<file path="src/rtl/prog_loader.sv">
// Purpose : boot loader that takes a host byte stream (count, then LO/HI byte
//           pairs per instruction) and writes the words into instruction memory,
//           then releases the core. Optional macro: LOADER_CHECKSUM_EN adds a
//           trailing checksum byte that must match the 8-bit sum of all LO/HI bytes.
// Latency : one imem write per accepted HI byte, one cycle after it; core_run
//           rises the cycle after the last write (or after the checksum byte).
// Backpressure: in_ready is low during WRITE, RUN and ERR; a host that holds
//           in_valid low stalls the loader with no state change.
// Ports   : clk, reset (async active-low), in_data/in_valid/in_ready (byte
//           stream), reload, imem_we/imem_addr/imem_wdata (memory write port),
//           core_run, error (sticky), loaded_count.
module prog_loader #(
    parameter int AW = 8,
    parameter int IW = 9
) (
    input  logic          clk,
    input  logic          reset,
    input  logic [7:0]    in_data,
    input  logic          in_valid,
    output logic          in_ready,
    input  logic          reload,
    output logic          imem_we,
    output logic [AW-1:0] imem_addr,
    output logic [IW-1:0] imem_wdata,
    output logic          core_run,
    output logic          error,
    output logic [AW:0]   loaded_count
);

    typedef enum logic [2:0] {
        S_COUNT = 3'd0,
        S_LO    = 3'd1,
        S_HI    = 3'd2,
        S_WRITE = 3'd3,
`ifdef LOADER_CHECKSUM_EN
        S_CHK   = 3'd6,
`endif
        S_RUN   = 3'd4,
        S_ERR   = 3'd5
    } state_t;

    localparam logic [AW:0] MAX_N = {1'b1, {AW{1'b0}}};

    state_t        state_q, state_d;
    logic [AW:0]   n_q, n_d;
    logic [AW:0]   index_q, index_d;
    logic [7:0]    lo_q, lo_d;
    logic [AW-1:0] addr_q, addr_d;
    logic [IW-1:0] wdata_q, wdata_d;
    logic [AW:0]   cnt_q, cnt_d;
    logic          in_ready_q, in_ready_d;
    logic          we_q, we_d;
    logic          run_q, run_d;
    logic          err_q, err_d;
`ifdef LOADER_CHECKSUM_EN
    logic [7:0]    sum_q, sum_d;
`endif

    logic          take;
    logic [8:0]    count_raw;
    logic [AW:0]   count_n;
    logic [AW:0]   index_inc;
    logic          hi_bad;
    logic [IW-1:0] word;

    assign take      = in_valid && in_ready_q;
    // A count byte of zero stands for 256 instructions.
    assign count_raw = (in_data == 8'd0) ? 9'd256 : {1'b0, in_data};
    // Never ask for more words than the memory can hold.
    assign count_n   = (32'(count_raw) > 32'(MAX_N)) ? MAX_N : (AW+1)'(count_raw);
    assign index_inc = index_q + (AW+1)'(1);
    // Any HI-byte bit above the instruction width marks a malformed stream.
    assign hi_bad    = |(in_data >> (IW - 8));
    assign word      = IW'({in_data, lo_q});

    always_comb begin
        state_d = state_q;
        n_d     = n_q;
        index_d = index_q;
        lo_d    = lo_q;
        addr_d  = addr_q;
        wdata_d = wdata_q;
        cnt_d   = cnt_q;
`ifdef LOADER_CHECKSUM_EN
        sum_d   = sum_q;
`endif
        case (state_q)
            S_COUNT: begin
                if (take) begin
                    n_d     = count_n;
                    state_d = S_LO;
                end
            end
            S_LO: begin
                if (take) begin
                    lo_d    = in_data;
`ifdef LOADER_CHECKSUM_EN
                    sum_d   = sum_q + in_data;
`endif
                    state_d = S_HI;
                end
            end
            S_HI: begin
                if (take) begin
`ifdef LOADER_CHECKSUM_EN
                    sum_d = sum_q + in_data;
`endif
                    if (hi_bad) begin
                        state_d = S_ERR;
                    end else begin
                        addr_d  = index_q[AW-1:0];
                        wdata_d = word;
                        state_d = S_WRITE;
                    end
                end
            end
            S_WRITE: begin
                index_d = index_inc;
                cnt_d   = index_inc;
                if (index_inc < n_q) begin
                    state_d = S_LO;
                end else begin
`ifdef LOADER_CHECKSUM_EN
                    state_d = S_CHK;
`else
                    state_d = S_RUN;
`endif
                end
            end
`ifdef LOADER_CHECKSUM_EN
            S_CHK: begin
                if (take) begin
                    state_d = (in_data == sum_q) ? S_RUN : S_ERR;
                end
            end
`endif
            S_RUN, S_ERR: begin
                if (reload) begin
                    state_d = S_COUNT;
                    index_d = '0;
                    cnt_d   = '0;
`ifdef LOADER_CHECKSUM_EN
                    sum_d   = '0;
`endif
                end
            end
            default: begin
                state_d = S_COUNT;
            end
        endcase

        // Output flags are a function of the next state and are registered,
        // so they line up with the state they describe.
        in_ready_d = (state_d == S_COUNT) || (state_d == S_LO) || (state_d == S_HI);
`ifdef LOADER_CHECKSUM_EN
        if (state_d == S_CHK) begin
            in_ready_d = 1'b1;
        end
`endif
        we_d  = (state_d == S_WRITE);
        run_d = (state_d == S_RUN);
        err_d = (state_d == S_ERR);
    end

    always_ff @(posedge clk or negedge reset) begin
        if (!reset) begin
            state_q    <= S_COUNT;
            n_q        <= '0;
            index_q    <= '0;
            lo_q       <= '0;
            addr_q     <= '0;
            wdata_q    <= '0;
            cnt_q      <= '0;
            in_ready_q <= 1'b0;
            we_q       <= 1'b0;
            run_q      <= 1'b0;
            err_q      <= 1'b0;
`ifdef LOADER_CHECKSUM_EN
            sum_q      <= '0;
`endif
        end else begin
            state_q    <= state_d;
            n_q        <= n_d;
            index_q    <= index_d;
            lo_q       <= lo_d;
            addr_q     <= addr_d;
            wdata_q    <= wdata_d;
            cnt_q      <= cnt_d;
            in_ready_q <= in_ready_d;
            we_q       <= we_d;
            run_q      <= run_d;
            err_q      <= err_d;
`ifdef LOADER_CHECKSUM_EN
            sum_q      <= sum_d;
`endif
        end
    end

    assign in_ready     = in_ready_q;
    assign imem_we      = we_q;
    assign imem_addr    = addr_q;
    assign imem_wdata   = wdata_q;
    assign core_run     = run_q;
    assign error        = err_q;
    assign loaded_count = cnt_q;

endmodule

</file>
<file path="config.mk">
export PLATFORM = ihp-sg13g2
export DESIGN_NAME = prog_loader
export DESIGN_NICKNAME = d
export VERILOG_FILES = /design/src/rtl/prog_loader.sv
export SDC_FILE = /design/constraint.sdc
export NUM_CORES = 1
export LEC_CHECK = 0
export ABC_AREA = 1
export BUFFER_PORTS_ARGS = -buffer_cell sg13g2_buf_2
export CORE_MARGIN = 20
export CORE_UTILIZATION = 25
export DETAILED_ROUTE_END_ITERATION = 16
export GPL_ROUTABILITY_DRIVEN = 0
export GPL_TIMING_DRIVEN = 0
export PLACE_DENSITY = 0.48
export SETUP_SLACK_MARGIN = 0.1
export SLEW_MARGIN = 15
export SYNTH_ARGS = -nofsm -noshare
export SYNTH_HDL_FRONTEND = slang
export SYNTH_SLANG_ARGS = --single-unit
</file>
<file path="constraint.sdc">
create_clock -name clk -period 1.8 [get_ports clk]
set_clock_uncertainty 0.05 [all_clocks]
set_input_delay 0.36 -clock clk [delete_from_list [all_inputs] [get_ports clk]]
set_output_delay 0.36 -clock clk [all_outputs]
set_load 0.01 [all_outputs]
</file>
; Word level (Yosys, flattened, before mapping)
; Index checks and enable logic that the tools add are counted.
[classes]
add_sub_neg = 1
mul = 0
n_div = 0
order_cmp = 2
eq_ne = 11
shift = 0
n_mux = 11
bitwise_logic = 1
reduce_logical = 13
[op_table]
columns = cell, count
row1 = $mux 9, 3
row2 = $mux 3, 6
row3 = $pmux 9 s2, 1
row4 = $pmux 3 s5, 1
row5 = $eq 3x2->1 const B, 4
row6 = $eq 3x3->1 const B, 4
row7 = $add 9x1->9 const B, 1
row8 = $gt 9x9->1 const B, 1
row9 = $lt 9x9->1, 1
row10 = $logic_not 8->1, 1
row11 = $reduce_or 7->1, 1
row12 = $eq 3x1->1 const B, 2
row13 = $logic_not 3->1, 2
row14 = $reduce_and 2->1, 3
row15 = $reduce_and 3->1, 1
row16 = $logic_or 1x1->1, 2
row17 = $ne 2x2->1 const B, 1
row18 = $reduce_bool 2->1, 1
row19 = $reduce_or 2->1, 1
row20 = $logic_and 1x1->1, 1
row21 = $not 1->1, 1
[word_totals]
reg_bits = 50
latchBits = 0
mem_bits_rw = 0
mem_bits_ro = 0
in_bits = 12
out_inout_bits = 30
word_cells = 49
memories = 0

; Depth between registers and ports, before layout
; Gate-level depths: netlist (run 1).
[depth]
word_depth = 7
depth_mapped = 19
ltp_nobuf = 18

; Worst setup path after synthesis (run 1)
; No wires, ideal clock.
[synth_timing]
path_kind = reg2reg
start = register loaded_count[0] (netlist name)
end = register wdata_q[7], in the netlist imem_wdata[7]
setup_time_ns = 0.119
arrival_time_ns = 1.384
required_ns = 1.631
path_slack_ns = 0.247
path_stages_with_launch = 16
path_buffers = 1
period_less_slack_ns = 1.553
cell_sequence = dfrbpq_1 nand2_2 nor2_2 nand4_1 inv_1 nand2_1 xnor2_1 inv_1 a22oi_1 nand2_1 nand3_1 nand2_2 nand2_2 buf_4 nand2_1 nand2_1
[synth_lines]
columns = element, line
row1 = to (signal assigned), 187  ; wdata_q <= wdata_d;
row2 = to (decl), 49  ; logic [IW-1:0] wdata_q, wdata_d;

==> out/metrics.yaml, run 1 <==
status:
  run_status: "finished clean"
synthesis:
  synth-seq-area-share: 0.598
  syn-instance-count: 251
  post_synth.cell_area_avg_sq_um: 16.3
  yosysWarnings: 1
  synth_nets: 263
  synth-simple-area-share: 0.262
  synth-xor-area-share: 0.0142
  combinational_family_with_the_most_area_after_synthesis: "simple AND/OR/NAND/NOR gates"
  synth-compound-area-share: 0.0793
  muxShareOfSynthArea: 0.00443
  netlist_cell_types: 25
  synth_seq_cells: 50
  synthesis.area_sq_um: 4090
floorplan:
  die_w_um: 168
  core_region_area_sq_um: 15900
  design.portCount: 42
  die_area_sq_um: 28200
  die_h_um: 168
  tapcell.inserted: 0
  start_util: 0.257
  standard_cell_row_count: 33
global_routing:
  gr-usage-metal4: 0
  gr-total-overflow: 0
  grt_use_metal3: 0.0694
  grt_util_metal2: 0.107
  global_route_wire_length_before_repair_mm: 13.4
  grt_max_degree: 9
  antenna_found_initial: 0
  grt_busiest_layer: "Metal2"
  track_usage: 0.0431
  grt_pass1_vias: 1996
setup_path:
  crit-reg2reg-capture: "imem_addr[7]$_DFFE_PN0P_"
  cp-startpoint: "loaded_count[2]$_DFFE_PN0P_"
  crit_path_max_fanout: 8
  arrival_ns: 1.76
  worstPathBufferInverterCount: 5
  crit_path_top_delay_cell: "sg13g2_dfrbpq_2"
  worstSetupEndpoint: "imem_addr[7]$_DFFE_PN0P_"
  reg2regPathDepth: 17
  timing.setup.critical_path_class: "reg2reg"
  critical_path.max_stage_delay_ns: 0.21
  reg2reg_from: "loaded_count[2]$_DFFE_PN0P_"
  path_cells: "inv_1, nor2_2, nand4_1, buf_2, xor2_1, nor2_1, a21oi_1, nand2_2, nand2_2, nand3_1, nand2_2, nand2_2, buf_8, buf_16, buf_16, nand2_1, nand2_1"
  critical_path.top_delay_family: "simple AND/OR/NAND/NOR gates"
  critical_path.endpoint_type: "flop"
  required_ns: 1.87
  reg2reg_slack_ns: 0.11
  crit_top_cell: "sg13g2_nand2_2"
  nature_of_the_critical_path_startpoint: "flop"
  timing.critical_path.depth: 17
sta:
  final_period_minus_worst_setup_slack_ns: 1.69
  slew_headroom: 0.900
  max_fanout_violation_count: 0
  holdWs_ns: 0.238
  max_slew.worst_pin.slew_ns: 0.252
  hold_viol_final: 0
  setup_viol: 0
  report.final.slew_viol_count: 0
  final_min_period_over_clock_period: 0.938
  postLayoutSetupSlackWorst_ns: 0.112
  clock.fmax_mhz: 592
  rsz0062_at_grt: "yes"
clocking:
  h-tree-depth: 3
  clkSlewWorstSetupHoldPaths_ns: 0.05
  ctsHoldBuffers: 0
  clock_sinks: 50
  tritoncts_clock_tree: "done"
  cts_inserted_buffers: 9
  cts.root.buffer_cell: "sg13g2_buf_4"
  clockBufferDepth: 2
  worst_skew_pair.late_latency_ns: 0.23
placed_design:
  post-place-ws_ns: -0.362
  detailed_place.area_sq_um: 4600
  place.port_buffers: 41
  dpl.hpwl_mm: 6.71
finish:
  syn2layout_area_growth_pct: 25.1
  combined_flip_flop_and_latch_cell_area_sq_um: 2450
  layout.filler_cells: 1086
  multiInputGateArea_sq_um: 1530
  layout.nets: 350
  post_route_design_area_sq_um: 5120
  n_antenna_cell: 0
  final_layout_size_suffix_gt1_frac: 0.249
power:
  switching_component_of_the_power_mw: 1.21
  comb_power_share: 0.348
  clockPowerShare: 0.104
  netSwitchingFraction: 0.284
  portion_of_total_power_attributed_to_sequential_cells: 0.547
  power.ir.vdd_worst_mv: 6.18
  fin_total_pwr_mw: 4.28
  cellPowerDensity_nw_per_um2: 835
  power.internal_mw: 3.06
  static_leakage_nw: 692
routing:
  route.final.wire_length_mm: 8.81
  first_iter_violations: 58
  viasPerCell: 5.52
  drc: 0
  drtAntennaViolNets: 0
  detailroute.via_count: 1888
  detail_route.wl_per_cell_um: 25.8
  drt-pass1-iter-count: 4
worst_hold_path:
  hold_class: "reg2reg"
job:
  drv.max_cap_violation_count: 0
==> worst register-to-register path: stages, from the launching register on <==
cell,delay (ns)
sg13g2_dfrbpq_2,0.21
sg13g2_inv_1,0.05
sg13g2_nor2_2,0.09
sg13g2_nand4_1,0.13
sg13g2_buf_2,0.12
sg13g2_xor2_1,0.13
sg13g2_nor2_1,0.06
sg13g2_a21oi_1,0.09
sg13g2_nand2_2,0.06
sg13g2_nand2_2,0.04
sg13g2_nand3_1,0.10
sg13g2_nand2_2,0.07
sg13g2_nand2_2,0.07
sg13g2_buf_8,0.09
sg13g2_buf_16,0.07
sg13g2_buf_16,0.08
sg13g2_nand2_1,0.03
sg13g2_nand2_1,0.04
==> stage by stage <==
| stage | TNS, ns | std cells | util |
|---|---|---|---|
| 2_1_floorplan | 0 | 251 | - |
| 3_3_place_gp | -0.237 | 292 | 0.280 |
| 3_5_place_dp | -4.12 | 311 | 0.289 |
| 4_1_cts | 0 | 335 | 0.311 |
| 5_1_grt | -0.528 | 342 | 0.322 |
| 6_report | 0 | 342 | 0.322 |
==> cell usage after synthesis <==
| cell type | number | area, sq um |
|---|---|---|
| sg13g2_o21ai_1 | 21 | 191 |
| sg13g2_a21oi_1 | 11 | 99.8 |
| sg13g2_and2_1 | 1 | 9.07 |
| sg13g2_nor2_1 | 13 | 94.3 |
| sg13g2_xor2_1 | 2 | 29.0 |
| sg13g2_nor2_2 | 1 | 10.9 |
| sg13g2_buf_2 | 2 | 18.1 |
| sg13g2_nand2_1 | 77 | 559 |
| sg13g2_nand2b_1 | 4 | 36.3 |
| sg13g2_buf_4 | 1 | 14.5 |
| sg13g2_nand3b_1 | 2 | 25.4 |
| sg13g2_or2_1 | 1 | 9.07 |
| sg13g2_buf_1 | 4 | 29.0 |
| sg13g2_nor2b_1 | 3 | 27.2 |
| sg13g2_nand4_1 | 2 | 21.8 |
| sg13g2_mux2_1 | 1 | 18.1 |
| sg13g2_dfrbpq_1 | 50 | 2450 |
| sg13g2_nor3_1 | 3 | 27.2 |
| sg13g2_xnor2_1 | 2 | 29.0 |
| sg13g2_nand2_2 | 3 | 32.7 |
| sg13g2_a21o_1 | 1 | 12.7 |
| sg13g2_nand3_1 | 23 | 209 |
| sg13g2_a22oi_1 | 2 | 21.7 |
| sg13g2_inv_1 | 20 | 109 |
| sg13g2_nor4_1 | 1 | 10.9 |
==> power by group through the flow <==
stage                     Clock, mW  Sequential, mW  Combinational (mW)
after floorplan                   0            2.38               0.608
after global placement            0            2.37                1.06
after detailed placement          0            2.38                1.14
after CTS                     0.466            2.34                1.32
after global routing          0.508            2.38                1.66
final                         0.447            2.34                1.49
==> worst min-delay path by stage <==
stage,endpoint,depth (start not counted),startpoint,slack (ns)
3_5_place_dp,imem_addr[5]$_DFFE_PN0P_,2,imem_addr[5]$_DFFE_PN0P_,0.23
4_1_cts,imem_addr[5]$_DFFE_PN0P_,2,imem_addr[5]$_DFFE_PN0P_,0.24
6_report,imem_addr[3]$_DFFE_PN0P_,2,imem_addr[3]$_DFFE_PN0P_,0.24
5_1_grt,imem_wdata[8]$_DFFE_PN0P_,3,in_data[0],0.25
2_1_floorplan,lo_q[0]$_DFFE_PN0P_,2,lo_q[0]$_DFFE_PN0P_,0.22
3_3_place_gp,imem_wdata[8]$_DFFE_PN0P_,2,imem_wdata[8]$_DFFE_PN0P_,0.22
==> cells in the final DEF (no fill, tap or decap), types with 4 or more instances in the layout <==
| master | count |
|---|---|
| sg13g2_buf_1 | 29 |
| sg13g2_o21ai_1 | 21 |
| sg13g2_dfrbpq_1 | 47 |
| sg13g2_buf_8 | 4 |
| sg13g2_buf_4 | 9 |
| sg13g2_inv_1 | 26 |
| sg13g2_nor2_1 | 13 |
| sg13g2_nand2_1 | 62 |
| sg13g2_a21oi_1 | 11 |
| sg13g2_buf_2 | 47 |
| sg13g2_nand2b_1 | 4 |
| sg13g2_nand2_2 | 18 |
| sg13g2_nand3_1 | 23 |
==> kinds of logic (layout without fill, tap and decap cells) <==
logic type             Yosys count  count (layout)
buffers and inverters           27             118
AND/OR/NAND/NOR                134             134
flip-flops                      50              50
AO/OA/AOI/OAI                   35              35
multiplexers                     1               1
XOR/XNOR                         4               4
==> state kept, by name, summed over array words and instances, names as in the netlist <==
name          count
imem_addr         8
state_q           3
in_ready          1
imem_wdata        9
error             1
core_run          1
n_q               9
lo_q              8
loaded_count      9
imem_we           1
==> area by class of cell <==
type                    count  share of cell area
clock inverters             6             0.00638
repair buffers             76               0.148
flip-flops and latches     50               0.479
clock buffers               9              0.0255
inverters                  20              0.0213
multi-input cells         174               0.298
plain buffers               7              0.0209
==> what timing repair did <==
| action | 4_1_cts | 5_1_grt |
|---|---|---|
| pin swaps | 4 | 7 |
| resized for setup | 22 | 18 |
| endpoints found under the setup margin | 22 | 22 |
| setup buffers | 9 | 7 |
| gates cloned | 0 | 0 |
==> layer usage <==
layer / wire length, um / vias to the layer above / part of all wire
Metal5: 0 / - / 0
Metal4: 72 / 0 / 0.0082
Metal3: 3880 / 14 / 0.44
Metal2: 4860 / 837 / 0.55
Metal1: - / 1037 / -
Note: power is estimated with default switching activity, not from simulation.
==> run 2, diff against run 1 <==
--- a/config.mk
+++ b/config.mk
@@ -7,6 +7,7 @@
 export LEC_CHECK = 0
 export ABC_AREA = 1
 export BUFFER_PORTS_ARGS = -buffer_cell sg13g2_buf_2
+export CORE_ASPECT_RATIO = 0.9
 export CORE_MARGIN = 20
 export CORE_UTILIZATION = 25
 export DETAILED_ROUTE_END_ITERATION = 16
==> run 2 against run 1 <==
  * Flip-flop and latch count unchanged
  * Setup slack better by 0.0089 ns
  * Critical path depth is the same
  * Sequential power about the same
  * Wire length is 0.87% lower
  * Sequential share of layout area up 0.26 points
  * Maximum frequency grew 0.53%
  * Die area hardly changed
  * Cell area decreased by 0.53%
  * Register-to-register slack barely moved
  * Utilization rose by 0.19 points
==> out/metrics.yaml, run 2 (same netlist as run 1, synthesis figures left out) <==
routing:
  drc: 0  # unchanged
  viasPerCell: 5.38  # -2.5%
  metal3RoutedLength_mm: 4.03  # +3.7%
  detail_route.wl_per_cell_um: 25.6  # -0.58%
  first_iter_violations: 40  # -31%
  detailroute.via_count: 1836  # -2.8%
  drtAntennaViolNets: 0  # unchanged
  total_length_of_routed_metal4_wires_um: 289  # +300%
  drt-metal2-wl_mm: 4.42  # -9.0%
  drt-pass1-iter-count: 4  # unchanged
  route.final.wire_length_mm: 8.73  # -0.87%
global_routing:
  gr-usage-metal4: 0  # unchanged
  grt_pass1_vias: 1988  # -0.40%
  grt_busiest_layer: "Metal2"
  grt_util_metal2: 0.103  # -0.00480
  grt_use_metal3: 0.0726  # +0.00328
  track_usage: 0.0429  # -0.000129
  gr-total-overflow: 0  # unchanged
  antenna_found_initial: 0  # unchanged
  grt_max_degree: 9  # unchanged
  global_route_wire_length_before_repair_mm: 13.4  # about the same
sta:
  final_period_minus_worst_setup_slack_ns: 1.68  # -0.00891 ns
  slew_headroom: 0.902  # +0.00251
  postLayoutSetupSlackWorst_ns: 0.121  # +0.00891 ns
  rsz0062_at_grt: "yes"
  holdWs_ns: 0.235  # -0.00307 ns
  report.final.slew_viol_count: 0  # unchanged
  setup_viol: 0  # unchanged
  max_slew.worst_pin.slew_ns: 0.246  # -0.00629 ns
  max_fanout_violation_count: 0  # unchanged
  hold_viol_final: 0  # unchanged
  clock.fmax_mhz: 596  # +0.53%
  final_min_period_over_clock_period: 0.933  # -0.00495
floorplan:
  start_util: 0.260  # +0.00290
  core_region_area_sq_um: 15700  # -1.1%
  tapcell.inserted: 0  # unchanged
  die_area_sq_um: 28200  # about the same
  die_h_um: 161  # -3.9%
  standard_cell_row_count: 31  # -6.1%
  die_w_um: 175  # +4.1%
  design.portCount: 42  # unchanged
placed_design:
  place.port_buffers: 41  # unchanged
  dpl.hpwl_mm: 6.64  # -1.0%
  post-place-ws_ns: -0.398  # -0.0354 ns
finish:
  multiInputGateArea_sq_um: 1530  # +0.24%
  layout_common_cells: "61 x sg13g2_nand2_1, 47 x sg13g2_dfrbpq_1, 46 x sg13g2_buf_2, 28 x sg13g2_buf_1, 25 x sg13g2_inv_1"
  n_antenna_cell: 0  # unchanged
  layout_commonest_cell: "sg13g2_nand2_1"
  combined_flip_flop_and_latch_cell_area_sq_um: 2450  # unchanged
  syn2layout_area_growth_pct: 24.5
  layout.nets: 349  # -0.29%
  layout.filler_cells: 1062  # -2.2%
  final_layout_size_suffix_gt1_frac: 0.255  # +0.00659
clocking:
  tritoncts_clock_tree: "done"
  ctsHoldBuffers: 0  # unchanged
  clkSlewWorstSetupHoldPaths_ns: 0.05  # about the same
  h-tree-depth: 3  # unchanged
  clock_sinks: 50  # unchanged
  cts_inserted_buffers: 9  # unchanged
  clockBufferDepth: 2  # unchanged
  cts.root.buffer_cell: "sg13g2_buf_4"
  worst_skew_pair.late_latency_ns: 0.23  # about the same
setup_path:
  timing.setup.critical_path_class: "reg2reg"
  nature_of_the_critical_path_startpoint: "flop"
  critical_path.endpoint_type: "flop"
  arrival_ns: 1.75  # about the same
  required_ns: 1.87  # about the same
  crit_path_max_fanout: 8  # unchanged
worst_hold_path:
  hold_class: "reg2reg"
power:
  power.ir.vdd_worst_mv: 24.5  # +300%
  cellPowerDensity_nw_per_um2: 815  # -2.5%
  static_leakage_nw: 686  # -0.90%
job:
  drv.max_cap_violation_count: 0  # unchanged
status:
  run_status: "finished clean"
run 2: changes by cell type in the layout (fill, tap and decap cells not counted):
cell / before / now
sg13g2_nand2_2: 18 / 19
sg13g2_buf_1: 29 / 28
sg13g2_nand2_1: 62 / 61
sg13g2_buf_2: 47 / 46
sg13g2_inv_2: 0 / 1
sg13g2_buf_4: 9 / 11
sg13g2_buf_16: 3 / 2
sg13g2_inv_1: 26 / 25
run 2: worst paths after layout:
kind	slack (ns)	cells past startpoint	to	from
max in group asynchronous	0.67	5	imem_wdata[2]$_DFFE_PN0P_	reset
min in group asynchronous	0.57	3	loaded_count[2]$_DFFE_PN0P_	reset
min	0.23	2	imem_addr[5]$_DFFE_PN0P_	imem_addr[5]$_DFFE_PN0P_
max	0.12	17	imem_addr[7]$_DFFE_PN0P_	loaded_count[0]$_DFFE_PN0P_
max reg2reg	0.12	17	imem_addr[7]$_DFFE_PN0P_	loaded_count[0]$_DFFE_PN0P_
min reg2reg	0.23	2	imem_addr[5]$_DFFE_PN0P_	imem_addr[5]$_DFFE_PN0P_
run 2: repair_timing:
action | CTS | global route
setup buffers | 8 | 6
pin swaps | 6 | 4
setup endpoints to repair | 22 | 22
endpoints found under the hold margin | 0 | 0
resized for setup | 18 | 20
run 2: stage by stage:
step	setup TNS, ns	cell area [sq um]	total power [mW]	std cells	utilization
after floorplan	0	4090	2.98	251	-
after global placement	-0.442	4470	3.43	292	0.284
after detailed placement	-4.45	4610	3.51	312	0.293
after CTS	0	4910	4.06	335	0.312
after global routing	-0.346	5090	4.44	341	0.324
final	0	5090	4.15	341	0.324
run 2: power by group:
group          switching, mW  internal, mW  total, mW
clock network          0.248         0.195      0.443
logic                  0.722         0.640       1.36
registers              0.200          2.15       2.35
total                   1.17          2.98       4.15
run 2: worst max-delay path, stage by stage, from the launching register on:
cell and delay, ns:
sg13g2_dfrbpq_2 0.22, sg13g2_nand2_2 0.06, sg13g2_nor2_2 0.07, sg13g2_nand4_1 0.09
sg13g2_buf_2 0.12, sg13g2_inv_2 0.04, sg13g2_nand3_1 0.09, sg13g2_xor2_1 0.14
sg13g2_a22oi_1 0.09, sg13g2_nand2_2 0.05, sg13g2_nand3_1 0.09, sg13g2_nand2_2 0.07
sg13g2_nand2_2 0.07, sg13g2_buf_8 0.09, sg13g2_buf_16 0.07, sg13g2_buf_16 0.07
sg13g2_nand2_1 0.03, sg13g2_nand2_1 0.04
run 2: final cells by class:
cell class,instances,area share
inverter,20,0.0217
multi-input combinational,174,0.301
clock inverter,6,0.00641
timing repair buffer,75,0.146
sequential,50,0.482
clock buffer,9,0.0256
buffer,7,0.0182
run 2: routing by layer:
metal | part of all wire | vias to the layer above
Metal1 | - | 1034
Metal2 | 0.51 | 782
Metal3 | 0.46 | 20
Metal4 | 0.033 | 0
Metal5 | 0 | -
==> run 3, diff against run 2 <==
--- a/config.mk
+++ b/config.mk
@@ -5,15 +5,16 @@
 export SDC_FILE = /design/constraint.sdc
 export NUM_CORES = 1
 export LEC_CHECK = 0
-export ABC_AREA = 1
 export BUFFER_PORTS_ARGS = -buffer_cell sg13g2_buf_2
+export CELL_PAD_IN_SITES_DETAIL_PLACEMENT = 1
+export CELL_PAD_IN_SITES_GLOBAL_PLACEMENT = 1
 export CORE_ASPECT_RATIO = 0.9
 export CORE_MARGIN = 20
 export CORE_UTILIZATION = 25
 export DETAILED_ROUTE_END_ITERATION = 16
 export GPL_ROUTABILITY_DRIVEN = 0
 export GPL_TIMING_DRIVEN = 0
-export PLACE_DENSITY = 0.48
+export PLACE_DENSITY = 0.55
 export SETUP_SLACK_MARGIN = 0.1
 export SLEW_MARGIN = 15
 export SYNTH_ARGS = -nofsm -noshare
==> run 3 against run 2 <==
  * First-iteration DRC count rose by 110%
  * Setup slack improved by 0.056 ns
  * Worst hold slack got worse by 0.0056 ns
  * Sequential power fell by 14%
  * Non-clock buffer count fell by 3
  * Synthesized area rose by 12%
  * Flip-flop and latch count did not move
  * Utilization fell by 1.7 points
  * Maximum frequency rose by 3.4%
  * Wire length rose by 17%
  * Largest power group unchanged
  * Critical endpoint is now in_ready$_DFF_PN0_
==> out/metrics.yaml, run 3 <==
synthesis:
  yosysWarnings: 1  # unchanged
  synth_nets: 256  # -2.7%
  synthDominantAreaCellType: "sg13g2_dfrbpq_1"
  netlist_cell_types: 29  # +16%
  post-synth-top-area-fraction: 0.533  # -0.0656
  postSynth.topFlopCell: "sg13g2_dfrbpq_1"
  post_synth.cell_area_avg_sq_um: 18.8  # +16%
  syn-instance-count: 244  # -2.8%
  top_cells_by_area_synth: "sg13g2_dfrbpq_1 53%, sg13g2_mux2_1 13%, sg13g2_o21ai_1 5.3%"
  synthesis.area_sq_um: 4600  # +12%
  netlist_top_cells_count: "50 x sg13g2_dfrbpq_1, 34 x sg13g2_mux2_1, 27 x sg13g2_o21ai_1, 16 x sg13g2_nor2_1, 14 x sg13g2_a21oi_1"
  yosysMostFrequentCell: "sg13g2_dfrbpq_1"
  synth_seq_cells: 50  # unchanged
  synth-seq-area-share: 0.533  # -0.0656
routing:
  viasPerCell: 6.29  # +17%
  first_iter_violations: 86  # +110%
  detailroute.via_count: 2045  # +11%
  metal3RoutedLength_mm: 4.67  # +16%
  drc: 0  # unchanged
  drt-pass1-iter-count: 4  # unchanged
  detail_route.wl_per_cell_um: 31.5  # +23%
  total_length_of_routed_metal4_wires_um: 57  # -80%
  drt-metal2-wl_mm: 5.52  # +25%
  drtAntennaViolNets: 0  # unchanged
  route.final.wire_length_mm: 10.2  # +17%
sta:
  clock.fmax_mhz: 616  # +3.4%
  holdWs_ns: 0.229  # -0.00557 ns
  report.final.slew_viol_count: 0  # unchanged
  final_min_period_over_clock_period: 0.902  # -0.0309
  final_period_minus_worst_setup_slack_ns: 1.62  # -0.0556 ns
  hold_viol_final: 0  # unchanged
  postLayoutSetupSlackWorst_ns: 0.177  # +0.0556 ns
  max_fanout_violation_count: 0  # unchanged
  slew_headroom: 0.798  # -0.104
  rsz0062_at_grt: "yes"
  setup_viol: 0  # unchanged
  max_slew.worst_pin.slew_ns: 0.507  # +0.261 ns
placed_design:
  dpl.hpwl_mm: 7.80  # +17%
  place.port_buffers: 41  # unchanged
  post-place-ws_ns: -0.150  # +0.248 ns
  placed_cells: 305  # -2.2%
floorplan:
  tapcell.inserted: 0  # unchanged
  start_util: 0.259  # -0.00136
  die_area_sq_um: 30900  # +9.3%
  design.portCount: 42  # unchanged
  die_w_um: 183  # +4.6%
  core_region_area_sq_um: 17800  # +13%
  die_h_um: 169  # +4.5%
  standard_cell_row_count: 33  # +6.5%
setup_path:
  required_ns: 1.80  # -0.07 ns
  arrival_ns: 1.62  # -0.13 ns
  crit_path_max_fanout: 8  # unchanged
  timing.setup.critical_path_class: "reg2reg"
  critical_path.endpoint_type: "flop"
  nature_of_the_critical_path_startpoint: "flop"
global_routing:
  global_route_wire_length_before_repair_mm: 16.0  # +19%
  antenna_found_initial: 0  # unchanged
  grt_max_degree: 9  # unchanged
  track_usage: 0.0466  # +0.00366
  gr-total-overflow: 0  # unchanged
  grt_pass1_vias: 2233  # +12%
finish:
  n_antenna_cell: 0  # unchanged
  final_cells: 325  # -4.7%
  layout_commonest_cell: "sg13g2_dfrbpq_1"
  layout.nets: 333  # -4.6%
  layout_common_cells: "50 x sg13g2_dfrbpq_1, 47 x sg13g2_buf_2, 34 x sg13g2_mux2_1, 27 x sg13g2_o21ai_1, 26 x sg13g2_buf_1"
  final_layout_size_suffix_gt1_frac: 0.212  # -0.0428
  syn2layout_area_growth_pct: 18.5
power:
  clockPowerShare: 0.191  # +0.084
  portion_of_total_power_attributed_to_sequential_cells: 0.567  # +0.002
  cellPowerDensity_nw_per_um2: 652  # -20%
  static_leakage_nw: 773  # +13%
  power.ir.vdd_worst_mv: 9.36  # -62%
  comb_power_share: 0.242  # -0.086
  netSwitchingFraction: 0.245  # -0.0363
  switching_component_of_the_power_mw: 0.872  # -25%
  power.internal_mw: 2.68  # -10%
worst_hold_path:
  hold_class: "reg2reg"
clocking:
  clkSlewWorstSetupHoldPaths_ns: 0.03  # -0.02 ns
  cts.root.buffer_cell: "sg13g2_buf_8"
  h-tree-depth: 3  # unchanged
  clock_sinks: 50  # unchanged
  worst_skew_pair.late_latency_ns: 0.18  # -0.05 ns
  cts_inserted_buffers: 9  # unchanged
  clockBufferDepth: 2  # unchanged
  tritoncts_clock_tree: "done"
status:
  run_status: "finished clean"
job:
  drv.max_cap_violation_count: 0  # unchanged
==> run 3: cell count changes after synthesis, moves of 5 or more <==
cell,delta
sg13g2_nand2_1,-67
sg13g2_mux2_1,+33
sg13g2_nand3_1,-16
sg13g2_inv_1,-12
sg13g2_a21o_1,+9
sg13g2_and2_1,+6
sg13g2_and3_1,+6
sg13g2_o21ai_1,+6
sg13g2_a22oi_1,+5
==> run 3: per-stage QoR <==
step | setup TNS [ns] | utilization | instance area, sq um | power, mW
finish | 0 | 0.306 | 5450 | 3.55
CTS | 0 | 0.304 | 5400 | 3.58
floorplan | 0 | - | 4600 | 2.58
global placement | 0 | 0.279 | 4970 | 2.81
detailed placement | -0.815 | 0.288 | 5110 | 2.87
global route | 0 | 0.306 | 5450 | 3.74
==> run 3: cells by family (layout without fill, tap and decap cells) <==
family | Yosys count | count (layout) | share of synthesized area
buffers and inverters | 21 | 102 | 0.0403
DFF | 50 | 50 | 0.533
AOI/OAI and AO/OA | 58 | 58 | 0.125
muxes | 34 | 34 | 0.134
and+or+nand+nor | 80 | 80 | 0.165
xor gates and xnor gates | 1 | 1 | 0.00316
==> run 3: worst paths after layout <==
path                                             start                  endpoint  slack [ns]  cells after the start
hold / removal                imem_addr[3]$_DFFE_PN0P_  imem_addr[3]$_DFFE_PN0P_        0.23                      2
setup reg to reg           loaded_count[2]$_DFFE_PN0P_        in_ready$_DFF_PN0_        0.18                      9
hold reg to reg               imem_addr[3]$_DFFE_PN0P_  imem_addr[3]$_DFFE_PN0P_        0.23                      2
max in group asynchronous                        reset        n_q[4]$_DFFE_PN0P_        0.63                      4
min in group asynchronous                        reset      state_q[2]$_DFF_PN0_        0.33                      1
setup / recovery           loaded_count[2]$_DFFE_PN0P_        in_ready$_DFF_PN0_        0.18                      9
==> run 3: cell type report <==
cell class | instances | area (sq um)
buffer | 13 | 151
inverter | 8 | 43.5
multi-input combinational | 173 | 1990
fill | 1268 | 12300
timing repair buffer | 66 | 570
clock inverter | 6 | 32.7
sequential | 50 | 2450
clock buffer | 9 | 212
==> run 3: per-layer routing <==
metal / track usage / share of wire
Metal5: 0 / 0
Metal4: 0 / 0.0056
Metal3: 0.0757 / 0.46
Metal2: 0.115 / 0.54
==> run 3: power by group through the flow <==
| stage | sequential [mW] | combinational (mW) | clock [mW] |
|---|---|---|---|
| 4_1_cts | 2.01 | 0.868 | 0.700 |
| 6_report | 2.01 | 0.861 | 0.678 |
| 2_1_floorplan | 1.99 | 0.595 | 0 |
| 5_1_grt | 2.04 | 0.957 | 0.739 |
| 3_5_place_dp | 2.03 | 0.839 | 0 |
| 3_3_place_gp | 2.02 | 0.788 | 0 |
==> run 3: repair_timing <==
item / 4_1_cts / 5_1_grt
setup endpoints to repair: 9 / 9
hold buffers: 0 / 0
cloned: 0 / 0
setup buffers: 1 / 4
gates resized for setup: 4 / 4
pin swaps: 1 / 1
==> run 3: worst max-delay path: stages, from the launching register on <==
cell and delay, ns:
sg13g2_dfrbpq_1 0.20, sg13g2_buf_8 0.08, sg13g2_buf_4 0.10, sg13g2_and4_1 0.19, sg13g2_buf_8 0.10, sg13g2_and3_2 0.16
sg13g2_mux2_1 0.19, sg13g2_and2_1 0.10, sg13g2_or4_2 0.24, sg13g2_a21oi_1 0.09
